**config.mk**
```make
export PLATFORM = asap7
export DESIGN_NAME = code_converter_pipe
export DESIGN_NICKNAME = d
export VERILOG_FILES = /design/src/rtl/code_converter_pipe.sv
export SDC_FILE = /design/constraint.sdc
export NUM_CORES = 1
export LEC_CHECK = 0
export BUFFER_PORTS_ARGS = -buffer_cell BUFx2_ASAP7_75t_R
export CORE_MARGIN = 0.75
export CORE_UTILIZATION = 45
export CORNER = TC
export DETAILED_ROUTE_END_ITERATION = 10
export MAX_ROUTING_LAYER = M5
export PLACE_DENSITY_LB_ADDON = 0.05
export RECOVER_POWER = 50
export SLEW_MARGIN = 30
export SYNTH_ARGS = -nofsm -noshare
export SYNTH_HDL_FRONTEND = slang
export SYNTH_SLANG_ARGS = --single-unit
```
**constraint.sdc**
```tcl
# times in ps, capacitances in fF
create_clock -name clk -period 500 [get_ports clk]
set_input_delay 50 -clock clk [delete_from_list [all_inputs] [get_ports clk]]
set_output_delay 50 -clock clk [all_outputs]
set_load 2 [all_outputs]
```
**src/rtl/code_converter_pipe.sv**
```systemverilog
// Two-stage valid/ready code converter: binary<->Gray, BCD<->Excess-3 per word.
// Optional saturating error counter on err_count when CODE_CONV_ERRCNT_EN is defined.
module code_converter_pipe #(
  parameter int W = 4
) (
  input  logic         clk,
  input  logic         rst_n,
  input  logic         in_valid,
  output logic         in_ready,
  input  logic [W-1:0] in_data,
  input  logic [1:0]   in_mode,
  output logic         out_valid,
  input  logic         out_ready,
  output logic [W-1:0] out_data,
  output logic [1:0]   out_mode,
  output logic         out_err
`ifdef CODE_CONV_ERRCNT_EN
  ,
  output logic [15:0]  err_count
`endif
);

  localparam int NIB = W / 4;

  logic         s1_valid_q, s1_valid_d;
  logic [W-1:0] s1_data_q, s1_data_d;
  logic [1:0]   s1_mode_q, s1_mode_d;
  logic         s2_valid_q, s2_valid_d;
  logic [W-1:0] s2_data_q, s2_data_d;
  logic [1:0]   s2_mode_q, s2_mode_d;
  logic         s2_err_q, s2_err_d;
  logic         s1_ready_s;
  logic         s2_ready_s;
  logic [W-1:0] conv_data_s;
  logic         conv_err_s;

  function automatic logic [W-1:0] bin2gray(input logic [W-1:0] b);
    return b ^ {1'b0, b[W-1:1]};
  endfunction

  function automatic logic [W-1:0] gray2bin(input logic [W-1:0] g);
    logic [W-1:0] r;
    r[W-1] = g[W-1];
    for (int i = W - 2; i >= 0; i--) begin
      r[i] = r[i+1] ^ g[i];
    end
    return r;
  endfunction

  // Result in [W-1:0], error flag in [W]
  function automatic logic [W:0] bcd2xs3(input logic [W-1:0] d);
    logic [W:0] r;
    logic [3:0] nib;
    r = '0;
    for (int n = 0; n < NIB; n++) begin
      nib        = d[4*n +: 4];
      r[4*n +: 4] = nib + 4'd3;
      if (nib > 4'd9) begin
        r[W] = 1'b1;
      end else begin
        r[W] = r[W];
      end
    end
    return r;
  endfunction

  function automatic logic [W:0] xs32bcd(input logic [W-1:0] d);
    logic [W:0] r;
    logic [3:0] nib;
    r = '0;
    for (int n = 0; n < NIB; n++) begin
      nib        = d[4*n +: 4];
      r[4*n +: 4] = nib - 4'd3;
      if ((nib < 4'd3) || (nib > 4'd12)) begin
        r[W] = 1'b1;
      end else begin
        r[W] = r[W];
      end
    end
    return r;
  endfunction

  // Ready chain: depends only on registered valids and out_ready
  always_comb begin
    s2_ready_s = !s2_valid_q || out_ready;
    s1_ready_s = !s1_valid_q || s2_ready_s;
  end

  assign in_ready  = s1_ready_s;
  assign out_valid = s2_valid_q;
  assign out_data  = s2_data_q;
  assign out_mode  = s2_mode_q;
  assign out_err   = s2_err_q;

  // Conversion of the word held in S1
  always_comb begin
    logic [W:0] tmp;
    tmp         = '0;
    conv_data_s = '0;
    conv_err_s  = 1'b0;
    case (s1_mode_q)
      2'b00: conv_data_s = bin2gray(s1_data_q);
      2'b01: conv_data_s = gray2bin(s1_data_q);
      2'b10: begin
        tmp         = bcd2xs3(s1_data_q);
        conv_data_s = tmp[W-1:0];
        conv_err_s  = tmp[W];
      end
      2'b11: begin
        tmp         = xs32bcd(s1_data_q);
        conv_data_s = tmp[W-1:0];
        conv_err_s  = tmp[W];
      end
      default: begin
        conv_data_s = '0;
        conv_err_s  = 1'b0;
      end
    endcase
  end

  // S1 next state: load from input when it can move
  always_comb begin
    s1_valid_d = s1_valid_q;
    s1_data_d  = s1_data_q;
    s1_mode_d  = s1_mode_q;
    if (s1_ready_s) begin
      s1_valid_d = in_valid;
      if (in_valid) begin
        s1_data_d = in_data;
        s1_mode_d = in_mode;
      end else begin
        s1_data_d = s1_data_q;
        s1_mode_d = s1_mode_q;
      end
    end else begin
      s1_valid_d = s1_valid_q;
    end
  end

  // S2 next state: capture converted S1 word when the output can move
  always_comb begin
    s2_valid_d = s2_valid_q;
    s2_data_d  = s2_data_q;
    s2_mode_d  = s2_mode_q;
    s2_err_d   = s2_err_q;
    if (s2_ready_s) begin
      s2_valid_d = s1_valid_q;
      if (s1_valid_q) begin
        s2_data_d = conv_data_s;
        s2_mode_d = s1_mode_q;
        s2_err_d  = conv_err_s;
      end else begin
        s2_data_d = s2_data_q;
      end
    end else begin
      s2_valid_d = s2_valid_q;
    end
  end

  // Pipeline registers
  always_ff @(posedge clk or negedge rst_n) begin
    if (!rst_n) begin
      s1_valid_q <= 1'b0;
      s1_data_q  <= '0;
      s1_mode_q  <= 2'b00;
      s2_valid_q <= 1'b0;
      s2_data_q  <= '0;
      s2_mode_q  <= 2'b00;
      s2_err_q   <= 1'b0;
    end else begin
      s1_valid_q <= s1_valid_d;
      s1_data_q  <= s1_data_d;
      s1_mode_q  <= s1_mode_d;
      s2_valid_q <= s2_valid_d;
      s2_data_q  <= s2_data_d;
      s2_mode_q  <= s2_mode_d;
      s2_err_q   <= s2_err_d;
    end
  end

`ifdef CODE_CONV_ERRCNT_EN
  logic [15:0] err_cnt_q, err_cnt_d;

  // Count delivered error words, saturating
  always_comb begin
    err_cnt_d = err_cnt_q;
    if (s2_valid_q && out_ready && s2_err_q && (err_cnt_q != 16'hFFFF)) begin
      err_cnt_d = err_cnt_q + 16'd1;
    end else begin
      err_cnt_d = err_cnt_q;
    end
  end

  // Error counter register
  always_ff @(posedge clk or negedge rst_n) begin
    if (!rst_n) begin
      err_cnt_q <= 16'd0;
    end else begin
      err_cnt_q <= err_cnt_d;
    end
  end

  assign err_count = err_cnt_q;
`endif

endmodule

```
# Word level (Yosys, flattened, before mapping)
# Index checks and enable logic that the tools add are counted.
[totals] in_bits=10 regBits=15
[classes] n_lt_le_gt_ge=3 reduce_logical=8 bitwise=4 n_eq_ne=3 mux=4 n_addsub=2
[ops] cell="$pmux W4 S4" n=1
[ops] cell="$gt A4 B4 Y1 const B" n=2
[ops] cell="$add A4 B2 Y4 const B" n=1
[ops] cell="$eq A2 B2 Y1 const B" n=2
[ops] cell="$lt A4 B2 Y1 const B" n=1
[ops] cell="$reduce_and A2 Y1" n=2
[ops] cell="$sub A4 B2 Y4 const B" n=1
[ops] cell="$xor A4 B3 Y4" n=1
[ops] cell="$logic_or A1 B1 Y1" n=3
[ops] cell="$xor A1 B1 Y1" n=3
[ops] cell="$eq A2 B1 Y1 const B" n=1
[ops] cell="$logic_not A1 Y1" n=2
[ops] cell="$logic_not A2 Y1" n=1
[ops] cell="$mux W1" n=2
[ops] cell="$pmux W1 S2" n=1

# Longest topological paths before layout
# Gate-level depths: netlist of the first run.
[depth] depth_word=4 ltp_mapped=6

# Worst setup path before layout of the first run
# OpenSTA, ideal clock, no wires.
[synth_timing] kind="reg2reg" from="register s1_data_q[3]" to="register s2_data_q[0] (netlist: out_data[0])" arrival_ps=193.3 stages_incl_launch_ff=5 required_time_ps=471.5 setup_time_ps=28.5 period_less_slack_ps=221.8 slack_ps=278.2 path_buffers=0 cell_sequence="DFFASRHQNx1 XOR2x1 XNOR2x1 OA221x2 AOI22x1"
[synth_between] elab_chain_cells=4
[synth_rtl] item="start: declaration" line_no="26" source="logic [W-1:0] s1_data_q, s1_data_d;"
[synth_rtl] item="start signal: assignment" line_no="172" source="s1_data_q <= s1_data_d;"
[synth_rtl] item="$xor A1 B1 Y1 (3 in series)" line_no="45" source="r[i] = r[i+1] ^ g[i];"
[synth_rtl] item="$pmux W4 S4" line_no="101" source="case (s1_mode_q)"
[synth_rtl] item="end signal: assignment" line_no="175" source="s2_data_q <= s2_data_d;"
[synth_rtl] item="end: declaration" line_no="29" source="logic [W-1:0] s2_data_q, s2_data_d;"
# Every way passes these cells.
# A chain may end at the register's enable or synchronous reset.

# Worst setup path after layout of the first run
[layout_timing] from="register s1_valid_q" to="output in_ready"
[layout_between] elab_chain_cells=2
[layout_rtl] item="start: declaration" line_no="25" source="logic s1_valid_q, s1_valid_d;"
[layout_rtl] item="start signal: assignment" line_no="171" source="s1_valid_q <= s1_valid_d;"
[layout_rtl] item="$logic_not A1 Y1" line_no="86" source="s1_ready_s = !s1_valid_q || s2_ready_s;"
[layout_rtl] item="$logic_or A1 B1 Y1" line_no="86"
[layout_rtl] item="end: declaration" line_no="9" source="output logic in_ready,"
# Every way passes these cells.

==> results.cfg, run 1 <==
[sta]
slew_violations = 0
clock-skew-final_ps = 3.60
slew_headroom_pct = 66.6
period_minus_slack_ps = 254
post-route-period-util_pct = 50.9
tightest_slew_ps = 107
tns_ps = 0
timing.fmax_mhz = 3930
timing.final.setup_violations = 0
rsz0062_at_grt = no
fin_ws_ps = 246
hold_violations = 0

[yosys]
yosysTopAreaCellShare_pct = 39.4
ys_seq_area_share_pct = 39.4
yosysTopAreaCell = DFFASRHQNx1
syn_area_sq_um = 14.4
yosysWarningCount = 1
syn_avg_cell_area_sq_um = 0.143
ys_types = 29
synth-seq-cells = 15
synth_area_leaders = DFFASRHQNx1, NOR2x1, XNOR2x1
syn_inst = 101

[clock_tree]
ctsHoldBuffers = 0
cts_tree = built
numCtsBuffers = 3
h-tree-depth = 1
insertion_delay_ps = 44
clockBufferDepth = 2
clk_pin_slew_worst_paths_ps = 29
cts.sinks = 15
root_buffer = BUFx2
cts-resized-gates = 0
postCtsSetupBuffers = 0

[flow_run]
max-cap-violations = 0

[routing]
wl_per_cell_um = 1.23
via_count = 866
firstDrtPassIters = 3
dr_wl_m3_um = 100
m2_length_um = 85
postRouteAntennaNets = 0
initialDrtViolationCount = 21
drc = 0
wl_m4_um = 15
wl_um = 208
drt-vias-per-instance = 5.12

[layout]
multi_input_area_sq_um = 7.13
layoutNonFillerInstCount = 169
drive_gt1_share_pct = 34.9
ff_latch_area_sq_um = 5.69
final_core_util_pct = 55.9
antennaDiodeCount = 0
nets = 140
syn_to_final_growth_pct = 17.6
nFillCells = 174

[min_path]
hp-class = input pin to asynchronous set/reset pin

[placement]
place_ws_ps = 252
place_hpwl_um = 162
placed_cells = 165
portBuffers = 18
place_congestion = 0.479

[setup_path]
ff2ff_setup_slack_ps = 253
criticalPathCategory = flip-flop to output port
r2r-start = s1_data_q[2]$_DFFE_PN0P_
worst_ep_arrival_time_ps = 204
r2r_end = out_data[0]$_DFFE_PN0P_
critPathCaptureType = output port
critPathMaxFanout = 6
cp_data_required_time_ps = 450
start_kind = flip-flop
reg2regPathDepth = 4

[die]
placementRows = 20
die_w_um = 7.16
io_pins = 19
dieArea_sq_um = 51.3
start_util_pct = 47.5
fp.dieH_um = 7.16
core_region_area_sq_um = 30.3

[global_route]
grt_pass1_vias = 885
grt_max_degree = 16
grtUsageTotal_pct = 7.41
grt-ovfl-total = 0
grt_pass1_wl_um = 369

[pwr]
p_per_area_mw_per_mm2 = 7310
power.total_w = 0.000124
peakVddDrop_mv = 3.84
leakagePower_nw = 10.1

[run_status]
status = finished clean
power breakdown:
part	switching, W	internal [W]
Sequential	0.0000101	0.0000400
Combinational	0.0000217	0.0000256
Clock	0.0000120	0.0000145
Yosys cell counts:
cell type    instances
NOR2x1              11
AND3x1               2
INVx1               12
OAI21x1              1
OR3x1                6
BUFx2                1
AOI21x1              1
AO222x2              1
OA31x2               1
AND2x4               1
BUFx6f               5
AOI211x1             1
AO21x1               5
AO21x2               4
AND2x2               4
TIEHIx1              1
INVx2                1
XNOR2x1              5
OA21x2               8
OA221x2              1
AND4x1               1
BUFx3                2
DFFASRHQNx1         15
NAND2x1              5
AOI22x1              2
OR2x2                1
XOR2x1               1
AO221x1              1
XNOR2x2              1
layout by cell type, fill, tap and decap left out, types with 2 or more instances in the layout:
cell type and count:
BUFx2 21, DFFASRHQNx1 15, TIEHIx1 15, INVx1 12
NOR2x1 11, OA21x2 8, OR3x1 6, AO21x1 5
NAND2x1 5, XNOR2x1 5, AO21x2 4, AND2x2 4
AND3x1 2, AOI22x1 2
how the worst max path moves through the flow:
stage,start,to,cells past startpoint
after floorplan,s1_data_q[3]$_DFFE_PN0P_,out_data[0]$_DFFE_PN0P_,4
after global placement,s1_data_q[2]$_DFFE_PN0P_,out_data[0]$_DFFE_PN0P_,4
after CTS,s1_valid_q$_DFFE_PN0P_,in_ready,2
final,s1_valid_q$_DFFE_PN0P_,in_ready,2
after detailed placement,s1_data_q[2]$_DFFE_PN0P_,out_data[0]$_DFFE_PN0P_,4
after global routing,s1_valid_q$_DFFE_PN0P_,in_ready,2
per-layer routing:
metal  track usage (%)  part of all wire, %  vias to the layer above
M1                   -                    -                      360
M2                12.1                   41                      459
M3                11.5                   48                       38
M4                1.92                  7.2                        9
M5                2.24                  2.9                        0
M6                   -                    0                        0
M7                   -                    0                        -
per-stage QoR:
stage	instance area, sq um	hold slack, ps
2_1_floorplan	15.0	28.8
3_3_place_gp	16.5	57.2
3_5_place_dp	16.5	59.7
4_1_cts	17.0	5.45
5_1_grt	17.0	4.83
6_report	17.0	6.16
registers in the layout, summed over array words and instances, names as in the netlist:
signal	flops
out_valid	1
s1_data_q	4
out_data	4
out_mode	2
s1_mode_q	2
out_err	1
s1_valid_q	1
worst max-delay path, cell delays in order, from the launching register on:
cell         delay, ps
DFFASRHQNx1         85
OR3x1               48
BUFx2               28
layout make-up:
type,count,share of cell area [%]
clock buffers,4,2.49
inverters,13,3.44
multi-input cells,64,42.0
flip-flops and latches,15,33.5
well taps,40,6.88
tie cells,15,3.87
repair buffers,18,7.74
kinds of logic (layout without fill, tap and decap cells):
kind of cell / after synthesis / count (layout) / share of synthesized area, %
compound gates: 26 / 26 / 21.7
flops: 15 / 15 / 39.4
xor+xnor: 7 / 7 / 8.39
simple gates: 31 / 31 / 19.3
other cells: 1 / 15 / 0.303
buf+inv: 21 / 35 / 10.8
Power figures use the tool's default switching activity.
==> inputs of run 2 (changes only) <==
==> constraint.sdc (replaced) <==
# times in ps, capacitances in fF
create_clock -name clk -period 236 [get_ports clk]
set_input_delay 23.6 -clock clk [delete_from_list [all_inputs] [get_ports clk]]
set_output_delay 23.6 -clock clk [all_outputs]
set_load 2 [all_outputs]
==> run 2 against run 1 <==
Effect of this change:
- clock-buffer cell count unchanged
- cell count increased by 10%
- combinational power increased by 150%
- global-route usage decreased by 0.19 points
- die area unchanged
- total power increased by 120%
- clock power increased by 110%
- utilization increased by 4.4 points
- first-iteration DRC count decreased by 71%
- flip-flop and latch count unchanged
- worst setup slack got worse by 230 ps
==> results.cfg, run 2 (same netlist as run 1, synthesis figures left out) <==
[run_status]
status = finished clean

[layout]
mostFrequentLayoutCells = BUFx2, DFFASRHQNx1, TIEHIx1
final_core_util_pct = 60.3
drive_gt1_share_pct = 42.5
layout_commonest_cell = BUFx2
antennaDiodeCount = 0
nFillCells = 174
ff_latch_area_sq_um = 5.69
multi_input_area_sq_um = 7.13
syn_to_final_growth_pct = 26.8
nets = 157

[die]
start_util_pct = 47.5
fp.dieH_um = 7.16
io_pins = 19
dieArea_sq_um = 51.3
die_w_um = 7.16
placementRows = 20
core_region_area_sq_um = 30.3

[pwr]
leakagePower_nw = 11.5
peakVddDrop_mv = 6.15
p_per_area_mw_per_mm2 = 14900

[sta]
slew_headroom_pct = 74.4
hold_violations = 0
slew_violations = 0
timing.final.setup_violations = 0
tns_ps = 0
rsz0062_at_grt = no
period_minus_slack_ps = 221
clock-skew-final_ps = 2.99
post-route-period-util_pct = 93.8
tightest_slew_ps = 82.1
timing.fmax_mhz = 4520

[setup_path]
crit_buf_inv = 1
criticalPathCategory = flip-flop to flip-flop
worst_ep_arrival_time_ps = 250
start_kind = flip-flop
critPathCaptureType = flip-flop
crit_path_top_delay_cell = DFFASRHQNx1
cp_top_family = flip-flops
path_cells = INVx1 > OA21x2 > AO21x1 > OA31x2
cp_data_required_time_ps = 265
critPathMaxStageDelay_ps = 95
critPathMaxFanout = 10

[clock_tree]
clk_pin_slew_worst_paths_ps = 28
clockBufferDepth = 2
h-tree-depth = 1
cts.sinks = 15
root_buffer = BUFx2
postCtsSetupBuffers = 0
cts_tree = built
insertion_delay_ps = 44
numCtsBuffers = 3

[routing]
wl_um = 213
via_count = 935
drt-vias-per-instance = 5.03
initialDrtViolationCount = 6
firstDrtPassIters = 2
drc = 0
wl_per_cell_um = 1.15
postRouteAntennaNets = 0

[min_path]
hp-class = input pin to flip-flop

[global_route]
grt_max_degree = 16
grt_pass1_wl_um = 361
grt-ovfl-total = 0
grtUsageTotal_pct = 7.22
grt_pass1_vias = 897

[placement]
place_congestion = 0.488
place_hpwl_um = 162
portBuffers = 18

[flow_run]
max-cap-violations = 0
run 2: changes by cell type in the layout (fill, tap and decap cells not counted):
cell,previous run,this run
BUFx2,21,32
BUFx3,0,6
run 2: what timing repair did:
item,in CTS,in global routing
endpoints found under the hold margin,23,0
hold buffers,10,0
gates resized for setup,0,0
run 2: path summary, 6_finish.rpt:
check	from	to	slack, ps	cells after the start
setup / recovery	s1_mode_q[0]$_DFFE_PN0P_	out_data[3]$_DFFE_PN0P_	15	4
hold / removal	out_ready	out_valid$_DFFE_PN0P_	4	3
setup reg to reg	s1_mode_q[0]$_DFFE_PN0P_	out_data[3]$_DFFE_PN0P_	15	4
hold reg to reg	out_data[0]$_DFFE_PN0P_	out_data[0]$_DFFE_PN0P_	56	1
max in group asynchronous	rst_n	s1_valid_q$_DFFE_PN0P_	205	3
min in group asynchronous	rst_n	out_data[3]$_DFFE_PN0P_	10	3
run 2: cell type report:
type                            count  share of cell area, %
Tie cell                           15                   3.59
Tap cell                           40                   6.38
Timing Repair Buffer               35                   14.4
Multi-Input combinational cell     64                   39.0
Inverter                           13                   3.19
Sequential cell                    15                   31.1
Clock buffer                        4                   2.31
run 2: metal layers:
metal	track usage [%]	routed length, um	part of all wire (%)	up-vias
M1	-	-	-	391
M2	12.5	89	42	503
M3	10.6	100	47	32
M4	1.75	16	7.5	9
M5	2.41	6	2.8	0
M6	-	0	0	0
M7	-	0	0	-
run 2: worst register-to-register path, stage delays in order, from the launching register on:
cell,delay (ps)
DFFASRHQNx1,95
INVx1,35
OA21x2,30
AO21x1,20
OA31x2,26
run 2: through the flow:
stage / worst slack [ps] / hold WS (ps) / instance area (sq um) / power (W) / cells
CTS: 11.5 / 0.937 / 18.3 / 0.000274 / 186
global route: 5.37 / 0.873 / 18.3 / 0.000283 / 186
global placement: 19.5 / 33.6 / 17.1 / 0.000214 / 172
floorplan: 14.2 / 2.44 / 15.0 / 0.000196 / 115
detailed placement: 18.0 / 33.6 / 17.1 / 0.000215 / 172
finish: 14.7 / 3.85 / 18.3 / 0.000272 / 186
run 2: power by group:
part           internal, W  switching, W
sequential       0.0000846     0.0000125
combinational    0.0000616     0.0000564
clock            0.0000308     0.0000258
total             0.000177     0.0000947
==> inputs of run 3 (changes only) <==
--- a/config.mk
+++ b/config.mk
@@ -13,6 +13,7 @@
 export MAX_ROUTING_LAYER = M5
 export PLACE_DENSITY_LB_ADDON = 0.05
 export RECOVER_POWER = 50
+export SETUP_SLACK_MARGIN = 50.0
 export SLEW_MARGIN = 30
 export SYNTH_ARGS = -nofsm -noshare
 export SYNTH_HDL_FRONTEND = slang
==> run 3 against run 2 <==
Effect of this change:
- total power is 1.7% higher
- hold slack better by 3.6 ps
- register-to-register slack better by 13 ps
- worst setup slack better by 13 ps
- largest cell class unchanged
- critical path type unchanged
- clock-buffer cell count stayed put
==> results.cfg, run 3 (same netlist as run 1, synthesis figures left out) <==
[run_status]
status = finished clean

[sta]
slew_headroom_pct = 79.9
timing.final.setup_violations = 0
tns_ps = 0
period_minus_slack_ps = 208
tightest_slew_ps = 64.4
whs_ps = 7.40
timing.fmax_mhz = 4800
post-route-period-util_pct = 88.3
fin_ws_ps = 27.5
clock-skew-final_ps = 3.31
rsz0062_at_grt = yes
slew_violations = 0
hold_violations = 0

[layout]
nets = 170
drive_gt1_share_pct = 48.4
antennaDiodeCount = 0
nFillCells = 166
syn_to_final_growth_pct = 36.6
layoutNonFillerInstCount = 199
layout_commonest_cell = BUFx2
mostFrequentLayoutCells = BUFx2, DFFASRHQNx1, TIEHIx1, BUFx3, NOR2x1

[setup_path]
worst_ep_arrival_time_ps = 238
cp_data_required_time_ps = 266
start_kind = flip-flop
r2r_end = out_data[3]$_DFFE_PN0P_
r2r-start = s1_data_q[2]$_DFFE_PN0P_
crit_path_top_delay_cell = DFFASRHQNx1
critPathCaptureType = flip-flop
reg2regPathDepth = 5
path_cells = BUFx6f > OA21x2 > AND3x1 > AO21x1 > OA31x2
critPathMaxStageDelay_ps = 71
criticalPathCategory = flip-flop to flip-flop
ff2ff_setup_slack_ps = 28
critPathMaxFanout = 7

[routing]
wl_m4_um = 18
via_count = 1000
postRouteAntennaNets = 0
initialDrtViolationCount = 20
m2_length_um = 89
dr_wl_m3_um = 114
firstDrtPassIters = 2
drc = 0
drt-vias-per-instance = 5.03
wl_um = 230
wl_per_cell_um = 1.16

[min_path]
worstHoldStart = out_ready
hp-class = input pin to flip-flop
hold-path-cell-count = 3
min_delay_worst_endpoint = out_valid$_DFFE_PN0P_

[clock_tree]
cts.sinks = 15
insertion_delay_ps = 43
root_buffer = BUFx2
clockBufferDepth = 2
h-tree-depth = 1
cts_tree = built
clk_pin_slew_worst_paths_ps = 27
numCtsBuffers = 3

[pwr]
leakagePower_nw = 13.5
power.total_w = 0.000276
peakVddDrop_mv = 8.00
p_per_area_mw_per_mm2 = 14000

[global_route]
use_m2_pct = 12.1
top_usage_layer = M3
grtUsagem3_pct = 12.6
grtUsageTotal_pct = 7.78
grt_pass1_wl_um = 385
grt-ovfl-total = 0
grt_max_degree = 16
grtUsagem4_pct = 1.92
grt_pass1_vias = 943

[placement]
place_congestion = 0.508
place_hpwl_um = 162
portBuffers = 18
place_ws_ps = 14.9
placed_cells = 172

[die]
die_w_um = 7.16
core_region_area_sq_um = 30.3
start_util_pct = 47.5
dieArea_sq_um = 51.3
fp.dieH_um = 7.16
placementRows = 20
io_pins = 19

[flow_run]
max-cap-violations = 0
==> run 3: worst max-delay path by stage <==
stage	cells after the start	endpoint	slack [ps]	start
finish	5	out_data[3]$_DFFE_PN0P_	28	s1_data_q[2]$_DFFE_PN0P_
detailed placement	4	out_data[1]$_DFFE_PN0P_	15	s1_data_q[0]$_DFFE_PN0P_
global placement	4	out_data[1]$_DFFE_PN0P_	18	s1_data_q[0]$_DFFE_PN0P_
floorplan	4	out_data[0]$_DFFE_PN0P_	14	s1_data_q[3]$_DFFE_PN0P_
global route	2	in_ready	21	out_valid$_DFFE_PN0P_
CTS	5	out_data[3]$_DFFE_PN0P_	29	s1_data_q[2]$_DFFE_PN0P_
==> run 3: per-layer routing <==
| layer | up-vias | share of wire [%] |
|---|---|---|
| M3 | 41 | 50 |
| M1 | 418 | - |
| M6 | 0 | 0 |
| M5 | 0 | 3.0 |
| M2 | 531 | 39 |
| M7 | - | 0 |
| M4 | 10 | 7.8 |
==> run 3: area by class of cell <==
| class | instances | area, sq um | share of cell area [%] |
|---|---|---|---|
| inverters | 13 | 0.627 | 3.18 |
| flip-flops and latches | 15 | 5.69 | 28.9 |
| repair buffers | 48 | 4.08 | 20.7 |
| well taps | 40 | 1.17 | 5.92 |
| tie cells | 15 | 0.656 | 3.33 |
| multi-input cells | 64 | 7.19 | 36.5 |
| clock buffers | 4 | 0.292 | 1.48 |
==> run 3: power by group <==
| part | total [W] | switching (W) | internal (W) |
|---|---|---|---|
| Sequential | 0.0000948 | 0.0000101 | 0.0000847 |
| Clock | 0.0000406 | 0.0000234 | 0.0000173 |
| Combinational | 0.000141 | 0.0000638 | 0.0000772 |
| Total | 0.000276 | 0.0000973 | 0.000179 |
==> run 3: worst max-delay path: cells and delay by family (launching register included) <==
family                 cells  cell delay, ps
AND/OR/NAND/NOR            1              27
AO/OA/AOI/OAI              3              68
buffers and inverters      1              28
flip-flops                 1              71
==> run 3: timing repair <==
| item | in CTS | in global routing |
|---|---|---|
| pin swaps | 5 | 2 |
| setup endpoints to repair | 12 | 14 |
| setup buffers | 9 | 4 |
| hold buffers | 10 | 0 |
| endpoints found under the hold margin | 23 | 0 |
| gates resized for setup | 4 | 5 |
==> run 3: per-stage QoR <==
stage / util (%) / instance area (sq um)
after detailed placement: 56.8 / 17.2
final: 65.0 / 19.7
after global routing: 65.0 / 19.7
after CTS: 63.4 / 19.2
after global placement: 56.8 / 17.2
after floorplan: - / 15.2
